$ cat src/rtl/pifo_deq_ctrl.sv
// pifo_deq_ctrl: dequeue controller downstream of the PIFO register block.
// Issues one-cycle remove pulses when the PIFO min is valid, captures the
// removed {rank, meta} into a small output FIFO and presents the FIFO head on
// a valid/ready interface. After each remove the PIFO needs HOLDOFF cycles to
// recompute its min, so new removes are suppressed for that long.
//
// Ports:
//   clk, rst            clock, synchronous active-high reset
//   deq_en              dequeue enable (low blocks new removes)
//   pifo_rank/meta      PIFO min entry
//   pifo_valid/empty    PIFO min valid / PIFO empty
//   pifo_remove         one-cycle remove pulse to the PIFO
//   m_rank/m_meta       FIFO head (0 when empty)
//   m_valid/m_ready     downstream handshake
//   obuf_count          FIFO occupancy
//   deq_count/stall_count  statistics, only with PIFO_DEQ_STATS_EN defined
//
// Optional feature macro: PIFO_DEQ_STATS_EN
module pifo_deq_ctrl #(
  parameter int RANK_WIDTH    = 8,
  parameter int META_WIDTH    = 8,
  parameter int L2_OBUF_DEPTH = 1,
  parameter int HOLDOFF       = 2
) (
  input  logic                     clk,
  input  logic                     rst,
  input  logic                     deq_en,
  input  logic [RANK_WIDTH-1:0]    pifo_rank,
  input  logic [META_WIDTH-1:0]    pifo_meta,
  input  logic                     pifo_valid,
  input  logic                     pifo_empty,
  output logic                     pifo_remove,
  output logic [RANK_WIDTH-1:0]    m_rank,
  output logic [META_WIDTH-1:0]    m_meta,
  output logic                     m_valid,
  input  logic                     m_ready,
  output logic [L2_OBUF_DEPTH:0]   obuf_count
`ifdef PIFO_DEQ_STATS_EN
  ,
  output logic [31:0]              deq_count,
  output logic [31:0]              stall_count
`endif
);

  localparam int DEPTH = 2 ** L2_OBUF_DEPTH;
  localparam int CW    = $clog2(HOLDOFF + 1);
  localparam int EW    = RANK_WIDTH + META_WIDTH;
  localparam logic [L2_OBUF_DEPTH:0] DEPTH_C  = (L2_OBUF_DEPTH + 1)'(DEPTH);
  localparam logic [CW-1:0]          HOLD_LD  = CW'(HOLDOFF - 1);

  typedef enum logic {IDLE, HOLD} state_t;

  state_t                   state_q, state_d;
  logic [CW-1:0]            hcnt_q, hcnt_d;
  logic                     can_rm;
  logic                     pop;

  logic [EW-1:0]            mem [DEPTH];
  logic [L2_OBUF_DEPTH-1:0] wr_ptr, rd_ptr;

  // Full check uses the registered count: a same-cycle pop never frees space
  // for a remove. pifo_empty overrides a transient pifo_valid.
  assign can_rm = !rst && deq_en && pifo_valid && !pifo_empty && (obuf_count < DEPTH_C);
  assign pop    = m_valid && m_ready;

  always_ff @(posedge clk) begin
    if (rst) begin
      state_q <= IDLE;
      hcnt_q  <= '0;
    end else begin
      state_q <= state_d;
      hcnt_q  <= hcnt_d;
    end
  end

  // pifo_valid is not looked at in HOLD: it is stale right after a remove.
  always_comb begin
    state_d     = state_q;
    hcnt_d      = hcnt_q;
    pifo_remove = 1'b0;
    case (state_q)
      IDLE: begin
        if (can_rm) begin
          pifo_remove = 1'b1;
          state_d     = HOLD;
          hcnt_d      = HOLD_LD;
        end
      end
      HOLD: begin
        if (hcnt_q == '0) state_d = IDLE;
        else              hcnt_d  = hcnt_q - 1'b1;
      end
      default: state_d = IDLE;
    endcase
  end

  // Output FIFO; pointers wrap naturally at the power-of-two depth.
  always_ff @(posedge clk) begin
    if (rst) begin
      wr_ptr     <= '0;
      rd_ptr     <= '0;
      obuf_count <= '0;
    end else begin
      if (pifo_remove) begin
        mem[wr_ptr] <= {pifo_rank, pifo_meta};
        wr_ptr      <= wr_ptr + 1'b1;
      end
      if (pop) rd_ptr <= rd_ptr + 1'b1;
      case ({pifo_remove, pop})
        2'b10:   obuf_count <= obuf_count + 1'b1;
        2'b01:   obuf_count <= obuf_count - 1'b1;
        default: obuf_count <= obuf_count;
      endcase
    end
  end

  assign m_valid = (obuf_count != '0);
  assign {m_rank, m_meta} = m_valid ? mem[rd_ptr] : '0;

`ifdef PIFO_DEQ_STATS_EN
  always_ff @(posedge clk) begin
    if (rst) begin
      deq_count   <= '0;
      stall_count <= '0;
    end else begin
      if (pifo_remove && deq_count != 32'hFFFF_FFFF)
        deq_count <= deq_count + 1'b1;
      if (m_valid && !m_ready && stall_count != 32'hFFFF_FFFF)
        stall_count <= stall_count + 1'b1;
    end
  end
`endif

endmodule

$ cat config.mk
export PLATFORM = asap7
export DESIGN_NAME = pifo_deq_ctrl
export DESIGN_NICKNAME = d
export VERILOG_FILES = /design/src/rtl/pifo_deq_ctrl.sv
export SDC_FILE = /design/constraint.sdc
export NUM_CORES = 1
export LEC_CHECK = 0
export BUFFER_PORTS_ARGS = -buffer_cell BUFx3_ASAP7_75t_R
export CAP_MARGIN = 20
export CORE_MARGIN = 3
export CORE_UTILIZATION = 30
export CORNER = TC
export DETAILED_ROUTE_END_ITERATION = 6
export SYNTH_ARGS = -nofsm -noshare
export SYNTH_HDL_FRONTEND = slang
export SYNTH_SLANG_ARGS = --single-unit
$ cat constraint.sdc
# times in ps, capacitances in fF
create_clock -name clk -period 360 [get_ports clk]
set_clock_uncertainty 5 [all_clocks]
set_input_delay 72 -clock clk [delete_from_list [all_inputs] [get_ports clk]]
set_output_delay 72 -clock clk [all_outputs]
set_load 10 [all_outputs]
==> run_results.csv, run 1 <==
group,metric,value,unit
outcome,status,"complete, no violations",
detailed_routing,vias,2042,
global_route,grt_max_degree,34,
timing,worst_pin_slew,116,ps
finish,layout-drive-gt1-share,38.0,%
placement,place_congestion,0.515,
floorplan,die_w,15.6,um
synthesis,synth_cells,221,
detailed_routing,wl_m2,253,um
placement,dp_hpwl,479,um
finish,ff_latch_area,11.7,um^2
finish,layout_commonest_cell,"BUFx3",
detailed_routing,wl_m4,73,um
finish,multi_input_area,13.0,um^2
placement,io_buffers,41,
finish,final_cell_mix,"44 x BUFx3, 39 x DFFHQNx1, 37 x INVx1, 20 x AO21x1, 19 x NAND2x1",
floorplan,num_rows,34,
detailed_routing,drcViolationCount,0,
critical_path,slowest_delay,82,ps
power_and_ir_drop,p_clk_share,25.2,%
floorplan,pin_count,42,
power_and_ir_drop,total_power,293,uW
synthesis,synth_nets,243,
critical_path,cp-start-kind,"flip-flop",
power_and_ir_drop,pwr-share-seq,56.5,%
timing,hold_violations,0,
power_and_ir_drop,p_switching,80.0,uW
timing,rsz0062_at_grt,"false",
finish,area_growth,19.4,%
synthesis,async_flop_share,0,%
critical_path,slowest_stage,"DFFHQNx2",
global_route,grt_pass1_vias,1926,
cts,cts_sinks,40,
critical_path,end_kind,"output port",
synthesis,yosysSeqAreaShare,42.1,%
global_route,grt_overflow,0,
synthesis,synth-seq-cells,40,
floorplan,dieArea,243,um^2
synthesis,synth_flop_cell,"DFFHQNx1",
cts,numCtsBuffers,5,
timing,setup_viol,0,
power_and_ir_drop,swShare,27.3,%
timing,finalCritPeriodShare,94.2,%
global_route,track_usage,3.26,%
power_and_ir_drop,p_int,213,uW
timing,fmax,2.95,GHz
power_and_ir_drop,pwr-share-comb,18.3,%
critical_path,worst-path-max-fanout,12,
timing,fin_crit,339,ps
timing,max_slew_margin,63.6,%
cts,cts-root-buf,"BUFx2",
detailed_routing,drt_iter0_drc,43,
cts,clockBufferDepth,2,
min_path,hp-class,"input pin to flip-flop",
detailed_routing,drtAntennaViolNets,0,
cts,clkTransAtPathRegs,39,ps
floorplan,initial_core_util,31.5,%
detailed_routing,vias_per_cell,6.26,
finish,diodes,0,
global_route,grt_pass1_wl,1.02,mm
job,cap_violations,0,
cts,htreeDepth,2,
detailed_routing,drt-wirelength-per-cell,2.00,um
cts,cts_tree,"done",
cts,cts_setup_buffers,0,
cts,clk-insertion-delay-late,55,ps
critical_path,crit_arrival,262,ps
finish,nFillCells,475,
power_and_ir_drop,cellPowerDensity,8870,nW/um^2
critical_path,r2r_slack,112,ps
critical_path,crit_type,"flip-flop to output port",
detailed_routing,route.m3.wl,279,um
timing,slew_viol_final,0,
floorplan,die_h,15.6,um
power_and_ir_drop,max-vdd-ir-drop,0.00197,V
synthesis,synth_area_per_cell,0.125,um^2
synthesis,netlist_area,27.7,um^2
power_and_ir_drop,leakage,0.0312,uW
critical_path,crit_top_cell,"BUFx3",
critical_path,required,283,ps
critical_path,cp_cell_sequence,"BUFx3 > NAND2x1 > OA211x2 > BUFx3",
finish,final_nets,279,
floorplan,core_area,87.7,um^2
detailed_routing,firstDrtPassIters,2,
synthesis,ys_warn_count,1,
detailed_routing,wirelength,651,um
timing,tns,0,ps
synthesis,yosys.cell_types.count,23,
[final timing paths]
| path | end | startpoint | depth (start not counted) |
|---|---|---|---|
| worst max register to register | mem[1][9]$_DFFE_PP_ | state_q$_SDFF_PP0_ | 3 |
| worst max-delay path | m_meta[1] | flip-flop | 4 |
| worst min register to register | mem[1][5]$_DFFE_PP_ | mem[1][5]$_DFFE_PP_ | 2 |
| worst min-delay path | state_q$_SDFF_PP0_ | rst | 2 |
[power by group through the flow]
stage	Combinational (uW)	Clock, uW	Sequential (uW)
floorplan	43.1	0	171
global placement	53.4	0	172
detailed placement	53.7	0	172
CTS	54.1	75.1	166
global route	57.0	78.9	167
finish	53.7	73.8	166
[Yosys cell counts, types with 4 or more instances]
cell | number | area, um^2
DFFHQNx1 | 40 | 11.7
INVx1 | 37 | 1.62
AO21x1 | 20 | 1.75
NAND2x1 | 20 | 1.75
OA211x2 | 18 | 2.10
AND4x1 | 16 | 1.63
AND5x1 | 16 | 1.87
AO21x2 | 13 | 1.33
BUFx2 | 13 | 0.948
OA21x2 | 4 | 0.408
[flip-flops by register name, indices dropped and copies added, names as in the netlist, named ones only]
signal,flops
rd_ptr,1
obuf_count,2
state_q,1
wr_ptr,1
mem,32
hcnt_q,2
[layer usage]
metal | vias to the layer above | GRT usage (%) | part of all wire [%]
M1 | 852 | - | -
M2 | 1072 | 6.70 | 39
M3 | 89 | 5.77 | 43
M4 | 29 | 2.09 | 11
M5 | 0 | 1.52 | 6.8
M6 | 0 | 0 | 0
M7 | - | 0 | 0
[cell type report]
| class | instances | share of cell area [%] |
|---|---|---|
| multi-input combinational | 127 | 39.3 |
| sequential | 40 | 35.3 |
| timing repair buffer | 45 | 12.1 |
| tap | 68 | 6.00 |
| inverter | 38 | 5.07 |
| clock buffer | 7 | 1.94 |
| clock inverter | 1 | 0.221 |
[critical path, delay by kind of cell, from the launching register on]
family,cells,cell delay (ps)
compound gates,1,39
buf+inv,2,70
flops,1,82
simple gates,1,12
[cells by family (layout without fill, tap and decap cells)]
logic type / after synthesis / after routing / share of synthesized area (%)
AO/OA/AOI/OAI: 61 / 61 / 23.1
flip-flops: 40 / 40 / 42.1
AND/OR/NAND/NOR: 66 / 66 / 23.7
buffers and inverters: 54 / 91 / 11.1
[per-stage QoR]
stage | hold WS (ps) | cell area, um^2 | utilization (%) | worst slack, ps | instances
detailed placement | 60.3 | 32.3 | 36.8 | 65.2 | 318
global route | 15.9 | 33.1 | 37.7 | 10.8 | 326
floorplan | 58.6 | 27.7 | - | 65.2 | 221
global placement | 60.1 | 32.3 | 36.8 | 68.5 | 318
CTS | 16.6 | 33.0 | 37.7 | 8.69 | 326
finish | 18.4 | 33.1 | 37.7 | 20.8 | 326
[repair_timing]
item | in CTS | in global routing
resized for setup | 1 | 1
gates cloned | 0 | 0
pin swaps | 0 | 0
endpoints found under the setup margin | 16 | 9
hold buffers | 0 | 0
Power figures use the tool's default switching activity.
==> inputs of run 2 (changes only) <==
- MAX_ROUTING_LAYER: not set -> M5
- RECOVER_POWER: not set -> 25
- REMOVE_ABC_BUFFERS: not set -> 1
==> run 2 against run 1 <==
- wire length is 0.92% higher
- die area unchanged
- cell area up 0.84%
- largest power group unchanged
- critical endpoint is now pifo_remove
==> run_results.csv, run 2 (same netlist as run 1, synthesis figures left out) <==
group,metric,value,unit
outcome,status,"complete, no violations",
finish,nFillCells,493,
timing,setup_viol,0,
floorplan,pin_count,42,
critical_path,slowest_delay,81,ps
critical_path,crit_arrival,258,ps
timing,finalCritPeriodShare,93.1,%
cts,numCtsBuffers,5,
placement,placed_cell_area,32.2,um^2
critical_path,cp-start-kind,"flip-flop",
detailed_routing,vias,1986,
global_route,track_usage,4.23,%
power_and_ir_drop,cellPowerDensity,9590,nW/um^2
job,cap_violations,0,
placement,place_congestion,0.550,
timing,hold_violations,0,
timing,tns,0,ps
cts,clockBufferDepth,2,
finish,final_cell_mix,"45 x BUFx3, 40 x DFFHQNx1, 38 x INVx1, 20 x AO21x1, 19 x NAND2x1",
critical_path,cp_cell_sequence,"NAND2x1 > OR3x1 > INVx1 > BUFx3",
power_and_ir_drop,leakage,0.0316,uW
detailed_routing,firstDrtPassIters,4,
detailed_routing,drt-wirelength-per-cell,2.02,um
detailed_routing,drt_iter0_drc,44,
min_path,hp-class,"input pin to flip-flop",
critical_path,required,283,ps
finish,layout-drive-gt1-share,37.2,%
finish,largest_reg_flops,32,
floorplan,num_rows,34,
finish,largest-register,"mem",
critical_path,worst-path-max-fanout,5,
floorplan,die_h,15.6,um
cts,cts_sinks,40,
global_route,grt_pass1_wl,1.00,mm
timing,slew_viol_final,0,
timing,fin_crit,335,ps
critical_path,end_kind,"output port",
timing,rsz0062_at_grt,"false",
cts,clk-insertion-delay-late,55,ps
floorplan,dieArea,243,um^2
cts,cts_setup_buffers,0,
finish,design_area,33.3,um^2
critical_path,slowest_stage,"DFFHQNx1",
finish,final_nets,279,
cts,cts_tree,"done",
cts,clkTransAtPathRegs,39,ps
detailed_routing,vias_per_cell,6.09,
critical_path,crit_type,"flip-flop to output port",
detailed_routing,drcViolationCount,0,
timing,fmax,2.98,GHz
finish,diodes,0,
global_route,grt_overflow,0,
finish,layout_commonest_cell,"BUFx3",
global_route,grt_pass1_vias,1930,
placement,dp_hpwl,467,um
power_and_ir_drop,max-vdd-ir-drop,0.00262,V
timing,max_slew_margin,61.6,%
detailed_routing,wirelength,657,um
cts,htreeDepth,2,
timing,worst_pin_slew,123,ps
finish,reg.largest.list,"mem x32, hcnt_q x2, obuf_count x2",
finish,area_growth,20.4,%
placement,io_buffers,41,
detailed_routing,drtAntennaViolNets,0,
cts,cts-root-buf,"BUFx2",
floorplan,core_area,87.7,um^2
floorplan,initial_core_util,31.5,%
floorplan,die_w,15.6,um
global_route,grt_max_degree,34,
[run 2: where the power goes]
part           leakage (uW)  switching, uW  total (uW)  internal [uW]
combinational        0.0212           26.5        53.6           27.2
sequential          0.00897           9.18         165            156
clock               0.00144           46.0         100           54.4
total                0.0316           81.7         319            238
[run 2: layer usage]
| metal | track usage, % | wire length (um) | vias to the layer above |
|---|---|---|---|
| M1 | - | - | 852 |
| M2 | 6.65 | 265 | 1000 |
| M3 | 5.48 | 260 | 106 |
| M4 | 2.47 | 88 | 28 |
| M5 | 1.52 | 42 | 0 |
| M6 | - | 0 | 0 |
| M7 | - | 0 | - |
[run 2: path summary, 6_finish.rpt]
kind                                                 start                  end  slack (ps)  cells past startpoint
worst min-delay path                                   rst   state_q$_SDFF_PP0_          19                      2
worst max register to register  obuf_count[1]$_SDFFE_PP0P_  mem[1][1]$_DFFE_PP_         113                      3
worst min register to register         mem[1][3]$_DFFE_PP_  mem[1][3]$_DFFE_PP_          60                      2
worst max-delay path            obuf_count[1]$_SDFFE_PP0P_          pifo_remove          25                      4
[run 2: per-stage QoR]
stage | setup slack, ps | cells | power, uW | hold slack (ps) | utilization (%)
floorplan | 56.0 | 205 | 212 | 58.6 | -
global placement | 68.3 | 318 | 225 | 60.0 | 36.7
detailed placement | 69.5 | 318 | 225 | 60.2 | 36.7
CTS | 1.61 | 326 | 322 | 18.2 | 37.9
global route | 9.95 | 326 | 329 | 15.5 | 38.0
finish | 24.9 | 326 | 319 | 19.2 | 38.0
[run 2: timing repair]
item,4_1_cts,5_1_grt
endpoints found under the setup margin,0,16
gates resized for setup,0,1
hold buffers,0,0
[run 2: area by class of cell]
class                      count  area [um^2]  share of cell area (%)
clock inverter                 1       0.0729                   0.219
multi-input combinational    127         13.0                    39.0
sequential                    40         11.7                    35.0
clock buffer                   7         1.01                    3.02
tap                           68         1.98                    5.95
timing repair buffer          45         3.94                    11.8
inverter                      38         1.66                    4.99
[run 2: worst max-delay path: cells and delay by family (launching register included)]
kind / cells / cell delay, ps
buf+inv: 2 / 56
flops: 1 / 81
simple gates: 2 / 64
==> inputs of run 3 (changes only) <==
- clock period: 360 -> 390 ps (I/O delays scaled with it)
==> run 3 against run 2 <==
- cell area shrank 2.0%
- via count up 5.0%
- sequential share of layout area rose by 0.70 points
- first-iteration DRC count increased by 70%
==> run_results.csv, run 3 (same netlist as run 1, synthesis figures left out) <==
group,metric,value,unit
outcome,status,"complete, no violations",
critical_path,required,307,ps
cts,clockBufferDepth,2,
global_route,track_usage,4.19,%
floorplan,dieArea,243,um^2
finish,final_cell_mix,"43 x BUFx3, 40 x DFFHQNx1, 38 x INVx1, 20 x NAND2x1, 20 x AO21x1",
placement,place_congestion,0.537,
placement,dp_cells,316,
global_route,grt_overflow,0,
global_route,grt_util_m2,6.81,%
finish,largest-register,"mem",
critical_path,rr_worst_depth,3,
cts,cts_sinks,40,
critical_path,crit_start,"obuf_count[1]$_SDFFE_PP0P_",
floorplan,initial_core_util,31.5,%
power_and_ir_drop,leakage,0.0304,uW
finish,design_area,32.7,um^2
finish,ff_latch_area,11.7,um^2
cts,clkTransAtPathRegs,38,ps
timing,slew_viol_final,0,
critical_path,worst-path-max-fanout,19,
detailed_routing,firstDrtPassIters,4,
critical_path,r2r-start,"wr_ptr$_SDFFE_PP0P_",
finish,fin_cells,324,
timing,fin_crit,367,ps
critical_path,end_kind,"output port",
detailed_routing,drtAntennaViolNets,0,
cts,clk-insertion-delay-late,55,ps
finish,reg.largest.list,"mem x32, hcnt_q x2, obuf_count x2",
cts,cts_setup_buffers,0,
finish,multi_input_area,12.9,um^2
cts,htreeDepth,2,
global_route,grt_pass1_wl,991,um
critical_path,r2r-end,"mem[0][14]$_DFFE_PP_",
detailed_routing,vias,2085,
cts,cts-root-buf,"BUFx2",
timing,hold_violations,0,
cts,numCtsBuffers,5,
power_and_ir_drop,cellPowerDensity,8120,nW/um^2
critical_path,crit_type,"flip-flop to output port",
finish,nFillCells,488,
global_route,grt_max_degree,34,
floorplan,pin_count,42,
timing,setup_slack,23.0,ps
critical_path,cp-endpoint,"m_rank[7]",
global_route,grt_pass1_vias,1883,
finish,area_growth,18.1,%
timing,setup_viol,0,
critical_path,crit_arrival,284,ps
global_route,grt_busiest_layer,"M2",
floorplan,num_rows,34,
placement,dp_hpwl,468,um
critical_path,cp-start-kind,"flip-flop",
finish,final_nets,277,
detailed_routing,vias_per_cell,6.44,
cts,cts_tree,"done",
floorplan,core_area,87.7,um^2
floorplan,die_h,15.6,um
floorplan,die_w,15.6,um
finish,largest_reg_flops,32,
global_route,grt_util_m4,2.31,%
cts,ctsHoldBuffers,0,
job,cap_violations,0,
timing,tns,0,ps
cts,ctsResizeCount,0,
power_and_ir_drop,max-vdd-ir-drop,0.00187,V
placement,placed_cell_area,32.0,um^2
critical_path,r2r_slack,133,ps
detailed_routing,wirelength,673,um
placement,io_buffers,41,
timing,worst_pin_slew,126,ps
finish,layout-drive-gt1-share,36.3,%
timing,fin_hold_ws,25.7,ps
timing,rsz0062_at_grt,"false",
timing,finalCritPeriodShare,94.1,%
detailed_routing,drt-wirelength-per-cell,2.08,um
global_route,use_m3,5.27,%
finish,layout_commonest_cell,"BUFx3",
min_path,hp-class,"input pin to flip-flop",
timing,max_slew_margin,60.6,%
finish,diodes,0,
placement,dp_slack,88.8,ps
detailed_routing,drt_iter0_drc,75,
detailed_routing,drcViolationCount,0,
timing,fmax,2.72,GHz
==> run 3: cell count changes in the layout (fill, tap and decap cells not counted), sizes merged <==
cell / before / now
BUF: 52 / 49
INV: 39 / 40
==> run 3: critical path: stages, from the launching register on <==
cell,delay (ps)
DFFHQNx1,75
NAND2x1,70
OA211x2,46
BUFx3,30
==> run 3: final cells by class <==
cell class	instances	area share [%]
Tap cell	68	6.07
Inverter	38	5.09
Sequential cell	40	35.7
Multi-Input combinational cell	127	39.6
Clock buffer	6	1.47
Timing Repair Buffer	43	11.5
Clock inverter	2	0.535
==> run 3: power by group <==
| group | leakage (uW) | total [uW] | switching [uW] | internal, uW |
|---|---|---|---|---|
| clock network | 0.000682 | 63.1 | 42.7 | 20.5 |
| logic | 0.0207 | 49.2 | 24.3 | 24.9 |
| registers | 0.00897 | 153 | 8.69 | 144 |
| total | 0.0304 | 265 | 75.6 | 190 |
==> run 3: worst min path at each step <==
stage                                    from                   to  slack [ps]  depth (start not counted)
final                                     rst   state_q$_SDFF_PP0_          26                          2
after global placement    mem[1][3]$_DFFE_PP_  mem[1][3]$_DFFE_PP_          60                          2
after CTS                                 rst   state_q$_SDFF_PP0_          24                          2
after floorplan           mem[1][0]$_DFFE_PP_  mem[1][0]$_DFFE_PP_          59                          2
after global routing                      rst   state_q$_SDFF_PP0_          22                          2
after detailed placement  mem[1][1]$_DFFE_PP_  mem[1][1]$_DFFE_PP_          60                          2
==> run 3: through the flow <==
stage | total power, uW | utilization, %
detailed placement | 208 | 36.5
global route | 273 | 37.2
floorplan | 195 | -
global placement | 207 | 36.5
CTS | 267 | 37.3
finish | 265 | 37.2
==> run 3: metal layers <==
metal	wire, um	part of all wire (%)
M2	268	40
M3	282	42
M4	77	11
M5	45	6.7
M6	0	0
M7	0	0
